<file path="src/rtl/combo_lock_pkg.sv">
// Shared types, widths and helpers for the combination lock controller.
package combo_lock_pkg;

    localparam int unsigned TIMER_W = 26;
    localparam int unsigned SEQ_LEN = 4;
    localparam int unsigned BTN_W   = 2;
    localparam int unsigned DIGIT_W = 3;

    typedef enum logic [1:0] {
        ST_IDLE    = 2'd0,
        ST_ENTRY   = 2'd1,
        ST_OPEN    = 2'd2,
        ST_LOCKOUT = 2'd3
    } lock_state_e;

    // True when exactly one button bit is set.
    function automatic logic btn_is_onehot(input logic [3:0] b);
        return (b != 4'd0) && ((b & (b - 4'd1)) == 4'd0);
    endfunction

    // Button index of a one-hot pulse vector.
    function automatic logic [BTN_W-1:0] btn_index(input logic [3:0] b);
        if (b[3])      return 2'd3;
        else if (b[2]) return 2'd2;
        else if (b[1]) return 2'd1;
        else           return 2'd0;
    endfunction

    // Expected button index for press position pos (press 0 is the MSB pair).
    function automatic logic [BTN_W-1:0] code_digit(input logic [7:0] code,
                                                     input logic [DIGIT_W-1:0] pos);
        case (pos)
            3'd0:    return code[7:6];
            3'd1:    return code[5:4];
            3'd2:    return code[3:2];
            default: return code[1:0];
        endcase
    endfunction

endpackage

</file>
<file path="src/rtl/lock_timer.sv">
// Loadable down-counter shared by the entry, unlock and lockout intervals.
module lock_timer
    import combo_lock_pkg::*;
(
    input  logic               clk5,
    input  logic               reset,
    input  logic               load,
    input  logic [TIMER_W-1:0] load_val,
    input  logic               en,
    output logic               done
);

    logic [TIMER_W-1:0] r_count;

    // Load wins; outside timed states the count is parked at zero; never wraps.
    always_ff @(posedge clk5) begin
        if (reset) begin
            r_count <= '0;
        end else if (load) begin
            r_count <= load_val;
        end else if (!en) begin
            r_count <= '0;
        end else if (r_count != '0) begin
            r_count <= r_count - TIMER_W'(1);
        end
    end

    assign done = en && (r_count == '0);

endmodule

</file>
<file path="src/rtl/combo_lock_fsm.sv">
// Code-entry controller: checks a 4-press sequence, drives unlock/err/lockout.
module combo_lock_fsm
    import combo_lock_pkg::*;
#(
    parameter logic [7:0]         CODE           = 8'b00_01_10_11,
    parameter logic [1:0]         MAX_FAILS      = 2'd3,
    parameter logic [TIMER_W-1:0] UNLOCK_CYCLES  = 26'd25000000,
    parameter logic [TIMER_W-1:0] LOCKOUT_CYCLES = 26'd50000000,
    parameter logic [TIMER_W-1:0] ENTRY_TIMEOUT  = 26'd15000000
)
(
    input  logic         clk5,
    input  logic         reset,
    input  logic [3:0]   btn_pulse,
    output logic         unlocked,
    output logic         err,
    output logic         locked_out,
    output logic [2:0]   digit_cnt,
    output logic [1:0]   fail_cnt
);

    lock_state_e          r_state;
    logic                 r_mismatch;
    logic                 r_unlocked;
    logic                 r_err;
    logic                 r_locked_out;
    logic [DIGIT_W-1:0]   r_digit_cnt;
    logic [1:0]           r_fail_cnt;

    logic                 w_press;
    logic                 w_bad_now;
    logic                 w_last;
    logic                 w_code_ok;
    logic [1:0]           w_fails_inc;
    logic                 w_tmr_load;
    logic [TIMER_W-1:0]   w_tmr_val;
    logic                 w_tmr_en;
    logic                 w_tmr_done;

    assign w_press     = |btn_pulse;
    assign w_bad_now   = !btn_is_onehot(btn_pulse) ||
                         (btn_index(btn_pulse) != code_digit(CODE, r_digit_cnt));
    assign w_last      = (r_digit_cnt == DIGIT_W'(SEQ_LEN - 1));
    assign w_code_ok   = !(r_mismatch || w_bad_now);
    assign w_fails_inc = r_fail_cnt + 2'd1;
    assign w_tmr_en    = (r_state != ST_IDLE);

    // Timer load on entry to a timed state, or on each accepted digit.
    always_comb begin
        w_tmr_load = 1'b0;
        w_tmr_val  = '0;
        case (r_state)
            ST_IDLE: begin
                if (w_press) begin
                    w_tmr_load = 1'b1;
                    w_tmr_val  = ENTRY_TIMEOUT - TIMER_W'(1);
                end
            end
            ST_ENTRY: begin
                if (w_press) begin
                    if (!w_last) begin
                        w_tmr_load = 1'b1;
                        w_tmr_val  = ENTRY_TIMEOUT - TIMER_W'(1);
                    end else if (w_code_ok) begin
                        w_tmr_load = 1'b1;
                        w_tmr_val  = UNLOCK_CYCLES - TIMER_W'(1);
                    end else if (w_fails_inc == MAX_FAILS) begin
                        w_tmr_load = 1'b1;
                        w_tmr_val  = LOCKOUT_CYCLES - TIMER_W'(1);
                    end
                end
            end
            default: begin
                w_tmr_load = 1'b0;
            end
        endcase
    end

    lock_timer u_timer (
        .clk5     (clk5),
        .reset    (reset),
        .load     (w_tmr_load),
        .load_val (w_tmr_val),
        .en       (w_tmr_en),
        .done     (w_tmr_done)
    );

    // Lock state machine with registered indications.
    always_ff @(posedge clk5) begin
        if (reset) begin
            r_state      <= ST_IDLE;
            r_mismatch   <= 1'b0;
            r_unlocked   <= 1'b0;
            r_err        <= 1'b0;
            r_locked_out <= 1'b0;
            r_digit_cnt  <= '0;
            r_fail_cnt   <= '0;
        end else begin
            r_err <= 1'b0;
            case (r_state)
                ST_IDLE: begin
                    if (w_press) begin
                        r_digit_cnt <= DIGIT_W'(1);
                        r_mismatch  <= w_bad_now;
                        r_state     <= ST_ENTRY;
                    end
                end
                ST_ENTRY: begin
                    if (w_press) begin
                        if (w_last) begin
                            r_digit_cnt <= '0;
                            r_mismatch  <= 1'b0;
                            if (w_code_ok) begin
                                r_state    <= ST_OPEN;
                                r_unlocked <= 1'b1;
                                r_fail_cnt <= '0;
                            end else begin
                                r_err      <= 1'b1;
                                r_fail_cnt <= w_fails_inc;
                                if (w_fails_inc == MAX_FAILS) begin
                                    r_state      <= ST_LOCKOUT;
                                    r_locked_out <= 1'b1;
                                end else begin
                                    r_state <= ST_IDLE;
                                end
                            end
                        end else begin
                            r_digit_cnt <= DIGIT_W'(r_digit_cnt + 3'd1);
                            r_mismatch  <= r_mismatch | w_bad_now;
                        end
                    end else if (w_tmr_done) begin
                        r_state     <= ST_IDLE;
                        r_digit_cnt <= '0;
                        r_mismatch  <= 1'b0;
                    end
                end
                ST_OPEN: begin
                    if (w_press || w_tmr_done) begin
                        r_state    <= ST_IDLE;
                        r_unlocked <= 1'b0;
                    end
                end
                ST_LOCKOUT: begin
                    if (w_tmr_done) begin
                        r_state      <= ST_IDLE;
                        r_locked_out <= 1'b0;
                        r_fail_cnt   <= '0;
                    end
                end
                default: begin
                    r_state <= ST_IDLE;
                end
            endcase
        end
    end

    assign unlocked   = r_unlocked;
    assign err        = r_err;
    assign locked_out = r_locked_out;
    assign digit_cnt  = r_digit_cnt;
    assign fail_cnt   = r_fail_cnt;

endmodule

</file>
<file path="config.mk">
export PLATFORM = ihp-sg13g2
export DESIGN_NAME = combo_lock_fsm
export DESIGN_NICKNAME = d
export VERILOG_FILES = /design/src/rtl/combo_lock_pkg.sv /design/src/rtl/lock_timer.sv /design/src/rtl/combo_lock_fsm.sv
export SDC_FILE = /design/constraint.sdc
export NUM_CORES = 1
export LEC_CHECK = 0
export BUFFER_PORTS_ARGS = -buffer_cell sg13g2_buf_1
export CORE_ASPECT_RATIO = 1.1
export CORE_MARGIN = 22
export CORE_UTILIZATION = 40
export DETAILED_ROUTE_END_ITERATION = 6
export MAX_ROUTING_LAYER = Metal4
export PLACE_DENSITY = 0.67
export SLEW_MARGIN = 20
export SYNTH_ARGS = -nofsm -noshare
export SYNTH_HDL_FRONTEND = slang
export SYNTH_HIERARCHICAL = 1
export SYNTH_SLANG_ARGS = --single-unit
</file>
<file path="constraint.sdc">
create_clock -name clk5 -period 2.4 [get_ports clk5]
set_input_delay 0.12 -clock clk5 [delete_from_list [all_inputs] [get_ports clk5]]
set_output_delay 0.12 -clock clk5 [all_outputs]
set_load 0.02 [all_outputs]
</file>
* Word level (Yosys, flattened, before mapping)
Index checks and enable logic that the tools add are counted.
Cells by class: add/sub/neg operators 4, multipliers 0, divide/modulo/power cells 0, order comparisons 0, eq/ne operators 19, shift operators 0, mux-type cells 53, bitwise operators 5, reduce and logical (&&, ||, !) cells 23
Operator list (number):
- 26-bit 2-to-1 mux | 7
- 26-bit case mux with 2 select lines | 1
- 26-bit zero test | 1
- 2-bit 2-to-1 mux | 13
- 26-bit nonzero test | 1
- 26-bit by 1-bit subtractor with 26-bit output (second input constant) | 1
- 24-bit 2-to-1 mux | 1
- 1-bit 2-to-1 mux | 19
- 2-bit inequality test (second input constant) | 8
- 3-bit 2-to-1 mux | 4
- 1-bit case mux with 2 select lines | 4
- 2-bit case mux with 4 select lines | 1
- 2-bit nonzero test | 4
- 4-bit OR reduction | 2
- 2-bit == test (second input constant) | 3
- 3-bit by 2-bit == test with 1-bit output (second input constant) | 2
- 3-bit inequality test (second input constant) | 2
- 2-bit case mux with 3 select lines | 1
- 3-bit case mux with 2 select lines | 1
- 3-bit AND reduction | 2
- 6-bit AND reduction | 1
- 5-bit AND reduction | 1
- 4-bit bitwise AND | 1
- 4-bit zero test | 1
- other kinds (17) | 22
Word-level totals: flip-flop bits (word level) 37, latch bits 0, RAM bits 0, ROM bits 0, input bits 6, output and inout port bits 8, word-level logic and storage cells 112, memories kept 0

* Logic depth before layout (Yosys ltp)
Gate-level depths: netlist of run 1.
depth after elaboration 12, depth in mapped cells 12, gate-level depth less buffers 10

* By module
Netlist of run 1, hierarchy kept.
By module, submodules not included:
- lock_timer | times used 1, cells each 161, area each 2690.0 µm²
- combo_lock_fsm | times used 1, cells each 106, area each 1478.7 µm²

* Least setup slack after synthesis of run 1
Ideal clock, no wire load.
kind flip-flop to flip-flop, from register r_digit_cnt[0] (netlist: digit_cnt[0]), to register u_timer.r_count[0], library setup time 0.124 ns, arrival time 1.849 ns, data required time 2.276 ns, setup slack 0.426 ns, stages on the path, launching flop included 13, path buffers 3, cell sequence dfrbpq_1 > or2_1 > nand4_1 > a221oi_1 > buf_4 > a21oi_1 > o21ai_1 > nor2_1 > nand2b_1 > o21ai_1 > buf_4 > buf_8 > nor2_1
Between the ends: word-level cells in the longest chain between the ends 10, elaborated cells between the ends (all ways) 18
Ends and longest elaborated chain:
- start, declared | line combo_lock_fsm.sv:27 | logic [DIGIT_W-1:0] r_digit_cnt;
- start signal, assigned | line combo_lock_fsm.sv:128 | r_digit_cnt <= DIGIT_W'(r_digit_cnt + 3'd1);
- 3-bit by 2-bit == test with 1-bit output (tied with other cells) | line combo_lock_pkg.sv:32 | case (pos)
- 2-bit case mux with 3 select lines | line combo_lock_pkg.sv:32
- 2-bit inequality test | line combo_lock_fsm.sv:42 | (btn_index(btn_pulse) != code_digit(CODE, r_digit_cnt));
- 1-bit logical OR | line combo_lock_fsm.sv:41 | assign w_bad_now = !btn_is_onehot(btn_pulse) ||
- 1-bit logical OR | line combo_lock_fsm.sv:44 | assign w_code_ok = !(r_mismatch || w_bad_now);
- 1-bit 2-to-1 mux | line combo_lock_fsm.sv:64 | end else if (w_code_ok) begin
- 1-bit 2-to-1 mux * | line combo_lock_fsm.sv:61 | if (!w_last) begin
- 1-bit 2-to-1 mux * | line combo_lock_fsm.sv:60 | if (w_press) begin
- 1-bit case mux with 2 select lines * | line combo_lock_fsm.sv:52 | case (r_state)
- net w_tmr_load | line combo_lock_fsm.sv:35 | logic w_tmr_load;
- 3-bit by 2-bit inequality test with 1-bit output (no source line) or 26-bit 2-to-1 mux (tied branches)
- end signal, assigned | line lock_timer.sv:20 | r_count <= load_val;
- end signal, assigned | line lock_timer.sv:24 | r_count <= r_count - TIMER_W'(1);
- end, declared | line lock_timer.sv:13 | logic [TIMER_W-1:0] r_count;
The timed path passes the listed nets; every way through them passes the cells marked *. A chain may end at the register's enable or synchronous reset.

* Final worst setup path of run 1
from register u_timer.r_count[4], to register r_locked_out (netlist: locked_out)
Between the ends: word-level cells in the longest chain between the ends 4
Ends and longest elaborated chain:
- 26-bit zero test | line lock_timer.sv:28 | assign done = en && (r_count == '0);
- 1-bit logical AND | line lock_timer.sv:28
- net w_tmr_done | line combo_lock_fsm.sv:38 | logic w_tmr_done;
- 2-bit inequality test (no source line)
- 6-bit AND reduction (no source line)
- end signal, assigned | line combo_lock_fsm.sv:95 | r_locked_out <= 1'b0;
- end signal, assigned | line combo_lock_fsm.sv:122 | r_locked_out <= 1'b1;
- end signal, assigned | line combo_lock_fsm.sv:146 | r_locked_out <= 1'b0;
- end, declared | line combo_lock_fsm.sv:26 | logic r_locked_out;
The timed path passes the listed nets, and every way through them passes these cells.

==> results.txt, run 1 <==
----------------------------------------------------
[Min path]
  Startpoint of the worst hold path ... reset
  Worst hold path depth ... 2
  Hold path endpoint ... locked_out
  Class of the worst hold path ... input port to flop

[Synthesis]
  Share of synthesized area occupied by flip-flops and latches ... 43.5%
  Post-Syn Instances ... 267
  Main area contributors after synthesis ... sg13g2_dfrbpq_1 43%, sg13g2_nor2_1 6.4%, sg13g2_a22oi_1 5.7%
  Share of Yosys cell area claimed by the top area cell type ... a little over two fifths
  Dominant synthesized flop cell ... sg13g2_dfrbpq_1
  Largest area contributor in the netlist ... sg13g2_dfrbpq_1
  Post-synth cell types ... 37
  Yosys warns ... 4
  Post-synth top cells ... 37 x sg13g2_dfrbpq_1, 37 x sg13g2_nor2_1, 22 x sg13g2_a22oi_1
  Post-synthesis sequential element count ... 37
  Mapped cell area ... 4170 µm²
  Average size of a mapped cell ... 15.6 µm²

[Setup path]
  Req. time, crit path ... 2490 ps
  Register-to-Register Setup Slack ... between 400 and 500 ps
  Data arrival time of the critical path ... roughly 2000 ps
  Sort of element at the start of the critical path ... flop
  Critical Path Sink Type ... flop
  Worst setup path category ... flop to flop
  Library cell contributing the largest single delay on the critical path ... sg13g2_nor4_1
  Critical path fanouts, max ... 5
  Critical R2R Launch ... u_timer/r_count[4]
  Bufs and invs on worst path ... 0
  CP Cell Sequence ... nor4_1 -> and2_1 -> nand4_1 -> or2_1 -> nor3_1 -> and2_1 -> nor2_1 -> or3_2 -> a221oi_1
  Worst reg2reg path endpoint ... locked_out
  Number of cells traversed by the worst register-to-register path ... 9
  Top Family by Delay on Critical Path ... simple AND/OR/NAND/NOR gates
  Top cell by count, worst path ... sg13g2_and2_1
  Worst stage delay on the critical path ... 310 ps

[Clocking]
  Clock buffers created by TritonCTS ... 9
  Post-CTS Resized ... 0
  Clock Sink Count ... 37
  Total setup buffers inserted after CTS ... 0
  Cts-stage hold buffer count ... 0
  Maximum count of clock buffers along a single path ... 2
  CTS HTree Levels ... 3
  Clock-pin slew of the registers on the worst-case setup and hold paths ... 40 ps
  Cell chosen for the clock root ... sg13g2_buf_4
  Clock tree from TritonCTS ... built
  Worst skew pair latency ... roughly 230 ps

[Power]
  Clock share of power ... around a fifth
  Switching power as a share of total power ... 20.1%
  Power density relative to cell area ... between 200 and 300 nW/µm²
  Net switching power of the design ... 0.278 mW
  Sequential cell fraction of total power ... 65.7%
  Combinational share of power ... between 10% and 20%
  Overall power after layout ... between 1 and 1.5 mW
  Static Leakage ... 364 nW
  Internal power component ... 1.10 mW
  Maximum resistive drop on vdd ... roughly 1.9 mV

[Timing]
  Worst-Margin Slew ... 419 ps
  Pins over their fanout limit ... 0
  Worst slew margin relative to its limit ... between 80% and 90%
  Highest achievable clock rate ... approximately 0.51 GHz
  Final worst path period share ... 81.1%
  Hold violation total from the final report ... 0
  Final setup violation count ... 0
  Max-slew violation count ... 0
  Clk_skew ... slightly below 4 ps
  Unrepaired setup endpoints after global routing ... no
  Crit path time final ... approximately 1900 ps
  Accumulated negative setup slack ... 0 ps

[Placement]
  Quantity of I/O buffers inserted on ports ... 13
  Final GP Congestion ... around 0.58
  Detailed Place HPWL ... around 5200 µm

[Floorplanning]
  Die outline width ... between 100 and 150 µm
  Die area ... between 20000 and 25000 µm²
  Initial Utilization ... between 40% and 50%
  I/O Pins ... 14
  Standard-cell row count ... 28
  Tap cell count ... 0
  Die Y-Extent ... 151 µm
  Area of the placeable core ... between 10000 and 15000 µm²

[Drt]
  DR iter-0 viols ... just over 90
  Vias/cell ... between 5 and 6
  Count of antenna-violating nets left after detailed routing ... 0
  DR pass1 iterations ... 4
  # DRC ... 0
  Post-Route WL ... 6730 µm
  Routed wire per std cell ... approximately 20 µm
  Total number of vias ... about 2000

[Status]
  Result of the run ... finished clean

[Flow run]
  Number of violations of the max-capacitance limit ... 0

[Global routing]
  Global router's overall resource usage ... under 10%
  Largest net degree at the start of global routing ... 9
  GR Overflow Total ... 0
  First-pass GRT wire length ... roughly 11000 µm
  Via count of the first global-routing pass ... 1908
  Number of antenna violations at the first check in global routing ... 0

[Layout]
  Post-Route Utilization ... between 40% and 50%
  Filler cell count ... around 640
  Antenna diode count ... 0
  Area growth, synth to finish ... 10.8%
  Final nets ... approximately 340
  Share of final-layout standard cells stronger than drive strength 1 ... ~5.7%

----------------------------------------------------
[layout by cell type (no fill, tap or decap), drive strengths merged]
master / n
a21oi: 15
a221oi: 6
nor3: 15
or3: 3
nor4: 9
dfrbpq: 37
nor2b: 6
nand3: 5
or2: 9
xnor2: 6
inv: 13
nor2: 37
nand4: 2
o21ai: 13
a21o: 5
mux2: 1
nand2b: 8
a22oi: 22
tielo: 2
nand3b: 6
xor2: 13
and2: 3
or4: 4
and3: 2
buf: 43
nand2: 12
tiehi: 37
[layout make-up]
class / count / area [µm²] / area share, %
inverters: 10 / 54.4 / 1.18
multi-input cells: 202 / 2080 / 44.9
flip-flops and latches: 37 / 1810 / 39.2
clock buffers: 9 / 131 / 2.83
tie cells: 39 / 283 / 6.13
repair buffers: 34 / 247 / 5.34
clock inverters: 3 / 16.3 / 0.353
[stage by stage]
stage	cells	setup slack, ps	hold slack, ps	cell area, µm²
2_1_floorplan	303	426	173	4430
3_3_place_gp	322	526	288	4470
3_5_place_dp	322	484	290	4470
4_1_cts	334	460	92.1	4620
5_1_grt	334	278	99.5	4620
6_report	334	453	102	4620
[how the worst max path moves through the flow]
stage                         from                  end  slack [ps]  cells after the start
3_3_place_gp    u_timer/r_count[4]           locked_out         530                      9
2_1_floorplan         digit_cnt[0]   u_timer/r_count[0]         430                     12
3_5_place_dp          btn_pulse[2]  u_timer/r_count[16]         480                     11
6_report        u_timer/r_count[4]           locked_out         450                      9
4_1_cts        u_timer/r_count[13]           locked_out         460                      9
5_1_grt        u_timer/r_count[13]           locked_out         280                      9
[worst register-to-register path, stage by stage, from the launching register on]
cell	delay (ps)
sg13g2_dfrbpq_1	210
sg13g2_nor4_1	310
sg13g2_and2_1	170
sg13g2_nand4_1	170
sg13g2_or2_1	180
sg13g2_nor3_1	230
sg13g2_and2_1	190
sg13g2_nor2_1	60
sg13g2_or3_2	180
sg13g2_a221oi_1	110
[power by group through the flow]
stage                     Clock [mW]  Combinational, mW  Sequential, mW
after floorplan                    0              0.153           0.913
after global placement             0              0.183           0.916
after detailed placement           0              0.184           0.917
after CTS                      0.300              0.185           0.907
after global routing           0.319              0.209           0.909
final                          0.286              0.186           0.907
[state kept, by name (all words and copies together) (netlist names)]
signal,count
digit_cnt,3
err,1
fail_cnt,2
locked_out,1
r_mismatch,1
r_state,2
u_timer/r_count,26
unlocked,1
[cell families (layout without fill, tap and decap cells)]
kind of cell	Yosys count	count (layout)	share of synthesized area (%)
compound gates	61	61	15.4
xor+xnor	19	19	6.62
buf+inv	25	56	6.22
flops	37	37	43.5
mux	1	1	0.435
other cells	3	39	0.522
simple gates	121	121	27.3
[routing by layer]
layer,track usage (%),wire (µm),up-vias
Metal2,12.0,3640,881
Metal1,-,-,1061
Metal4,0,226,0
Metal3,6.95,2860,52
Metal5,-,0,-
No activity file was read; power rests on OpenSTA's default activity.
==> run 2: changes to the inputs <==
--- a/config.mk
+++ b/config.mk
@@ -11,7 +11,7 @@
 export CORE_UTILIZATION = 40
 export DETAILED_ROUTE_END_ITERATION = 6
 export MAX_ROUTING_LAYER = Metal4
-export PLACE_DENSITY = 0.67
+export PLACE_DENSITY = 0.69
 export SLEW_MARGIN = 20
 export SYNTH_ARGS = -nofsm -noshare
 export SYNTH_HDL_FRONTEND = slang
==> constraint.sdc (replaced) <==
create_clock -name clk5 -period 1.56 [get_ports clk5]
set_input_delay 0.078 -clock clk5 [delete_from_list [all_inputs] [get_ports clk5]]
set_output_delay 0.078 -clock clk5 [all_outputs]
set_load 0.02 [all_outputs]
==> run 2 against run 1 <==
Compared with the run above:
- the run now ends with negative setup slack unresolved
- largest power group unchanged
- global-route usage is 0.42 points higher
- flip-flop and latch count is the same
- core utilization increased by 6.8 points
- combinational power is 120% higher
==> results.txt, run 2 (synthesis gave the netlist of run 1 again) <==
----------------------------------------------------
[Min path]
  Worst hold path depth ... 2 (unchanged)
  Startpoint of the worst hold path ... reset
  Class of the worst hold path ... input port to flop
  Hold path endpoint ... u_timer/r_count[25]

[Floorplanning]
  Die area ... 21400 µm² (unchanged)
  Die outline width ... 141 µm (unchanged)
  Area of the placeable core ... 10300 µm² (unchanged)
  Die Y-Extent ... 151 µm (unchanged)
  Tap cell count ... 0 (unchanged)
  I/O Pins ... 14 (unchanged)
  Initial Utilization ... 40.6% (unchanged)
  Standard-cell row count ... 28 (unchanged)

[Timing]
  Pins over their fanout limit ... 0 (unchanged)
  Unrepaired setup endpoints after global routing ... yes
  Worst slew margin relative to its limit ... 84.6% (+1.3 points)
  Final worst path period share ... 102% (+21 points)
  Hold violation total from the final report ... 0 (unchanged)
  Slack of the critical path ... -35.0 ps (-488 ps)
  Clk_skew ... 9.35 ps (+5.47 ps)
  Final setup violation count ... 2 (+2)
  Crit path time final ... 1600 ps (-352 ps)
  Highest achievable clock rate ... 0.627 GHz (+22%)
  Worst-Margin Slew ... 386 ps (-32.6 ps)
  Max-slew violation count ... 0 (unchanged)

[Flow run]
  Number of violations of the max-capacitance limit ... 0 (unchanged)

[Setup path]
  Number of cells traversed by the worst register-to-register path ... 9 (unchanged)
  Library cell contributing the largest single delay on the critical path ... sg13g2_or4_1
  Req. time, crit path ... 1650 ps (-840 ps)
  Data arrival time of the critical path ... 1680 ps (-350 ps)
  Critical Path Sink Type ... flop
  CP Cell Sequence ... or4_1 -> nor4_2 -> nand4_1 -> or2_1 -> nor3_2 -> and2_2 -> nor2_1 -> or3_2 -> a221oi_1
  Worst reg2reg path endpoint ... locked_out
  Register-to-Register Setup Slack ... -40 ps (-490 ps)
  Worst setup path category ... flop to flop
  Sort of element at the start of the critical path ... flop
  Critical path fanouts, max ... 3 (-2)
  Critical R2R Launch ... u_timer/r_count[18]
  Worst stage delay on the critical path ... 230 ps (-80 ps)

[Clocking]
  Clock Sink Count ... 37 (unchanged)
  Clock buffers created by TritonCTS ... 9 (unchanged)
  Maximum count of clock buffers along a single path ... 2 (unchanged)
  Worst skew pair latency ... 230 ps (about the same)
  Clock-pin slew of the registers on the worst-case setup and hold paths ... 40 ps (about the same)
  Cell chosen for the clock root ... sg13g2_buf_4
  Clock tree from TritonCTS ... built
  CTS HTree Levels ... 3 (unchanged)

[Layout]
  Final nets ... 389 (+15%)
  Most used cells in the layout excluding fill and tap cells ... 69 x sg13g2_buf_1, 37 x sg13g2_tiehi, 35 x sg13g2_dfrbpq_1, 24 x sg13g2_nor2_2, 22 x sg13g2_a22oi_1
  Largest register by flop count ... u_timer/r_count
  Post-Route Utilization ... 51.8% (+6.8 points)
  Commonest non-fill, non-tap cell in the layout ... sg13g2_buf_1
  Share of final-layout standard cells stronger than drive strength 1 ... 19.6% (+14 points)
  Filler cell count ... 606 (-5.6%)
  Antenna diode count ... 0 (unchanged)
  Number of flip-flops in the largest register ... 26 (unchanged)
  Area growth, synth to finish ... 27.6%

[Global routing]
  Number of antenna violations at the first check in global routing ... 0 (unchanged)
  GR Overflow Total ... 0 (unchanged)
  Global router's overall resource usage ... 6.81% (+0.42 points)
  Via count of the first global-routing pass ... 2111 (+11%)
  Largest net degree at the start of global routing ... 9 (unchanged)
  First-pass GRT wire length ... 11800 µm (+7.8%)

[Power]
  Static Leakage ... 332 nW (-8.9%)
  Power density relative to cell area ... 427 nW/µm² (+43%)
  Maximum resistive drop on vdd ... 2.44 mV (+29%)
  Overall power after layout ... 2.27 mW (+64%)

[Drt]
  DR iter-0 viols ... 150 (+65%)
  Post-Route WL ... 7570 µm (+13%)
  Highest metal layer with signal wires ... Metal4
  Metal4 routed wirelength ... 336 µm (+49%)
  Count of antenna-violating nets left after detailed routing ... 0 (unchanged)
  # DRC ... 0 (unchanged)
  Sum of routed wire segments on Metal2 ... 4330 µm (+19%)
  Metal3 layer wire length in the routed design ... 2910 µm (+1.6%)
  Routed wire per std cell ... 19.5 µm (-3.1%)
  Total number of vias ... 2249 (+13%)
  DR pass1 iterations ... 4 (unchanged)
  Vias/cell ... 5.80 (-2.9%)

[Status]
  Result of the run ... finished with violations
  Violated checks ... negative setup slack

[Placement]
  Detailed Place HPWL ... 5420 µm (+5.0%)
  Quantity of I/O buffers inserted on ports ... 13 (unchanged)
  Final GP Congestion ... 0.571 (-2.1%)

----------------------------------------------------
## run 2: cell count changes in the layout (fill, tap and decap cells not counted), sizes merged
cell	delta
buf	+54
## run 2: repair_timing
item | CTS | global route
gates cloned | 0 | 0
setup buffers | 8 | 18
hold buffers | 0 | 0
resized for setup | 3 | 56
pin swaps | 8 | 38
endpoints found under the setup margin | 15 | 36
## run 2: metrics by stage
step                      hold WS, ps  setup WS (ps)  area (µm²)  instances  TNS [ps]
final                            84.5          -35.0        5320        388     -55.5
after global routing             92.0           -126        5320        388     -2700
after CTS                        74.1          -32.7        4970        375     -38.4
after detailed placement          291          -52.8        4730        351      -103
after global placement            287          -13.0        4730        351     -13.0
after floorplan                   131           -250        4480        303     -6040
## run 2: worst max path at each step
stage,from,cells after the start,end,slack [ps]
global route,u_timer/r_count[18],10,r_mismatch,-130
CTS,u_timer/r_count[13],9,locked_out,-30
finish,u_timer/r_count[18],9,locked_out,-40
floorplan,digit_cnt[0],12,u_timer/r_count[0],-250
global placement,u_timer/r_count[16],9,locked_out,-10
detailed placement,u_timer/r_count[16],9,locked_out,-50
## run 2: layout make-up
cell class / instances / area [µm²] / area share, %
Clock buffer: 13 / 160 / 3.00
Clock inverter: 3 / 16.3 / 0.307
Inverter: 10 / 54.4 / 1.02
Multi-Input combinational cell: 202 / 2230 / 41.8
Sequential cell: 37 / 1820 / 34.1
Tie cell: 39 / 283 / 5.32
Timing Repair Buffer: 84 / 764 / 14.4
## run 2: power by group
part / total (mW) / internal, mW / switching [mW]
sequential: 1.39 / 1.36 / 0.0282
clock: 0.481 / 0.246 / 0.234
combinational: 0.403 / 0.188 / 0.215
## run 2: per-layer routing
metal,up-vias,global-route usage [%]
Metal1,1178,-
Metal2,990,13.6
Metal3,81,6.79
Metal4,0,0.0452
Metal5,-,-
## run 2: critical path: cells and delay by family, from the launching register on
family / cells / cell delay (ps)
compound gates: 1 / 130
flops: 1 / 180
simple gates: 8 / 1150
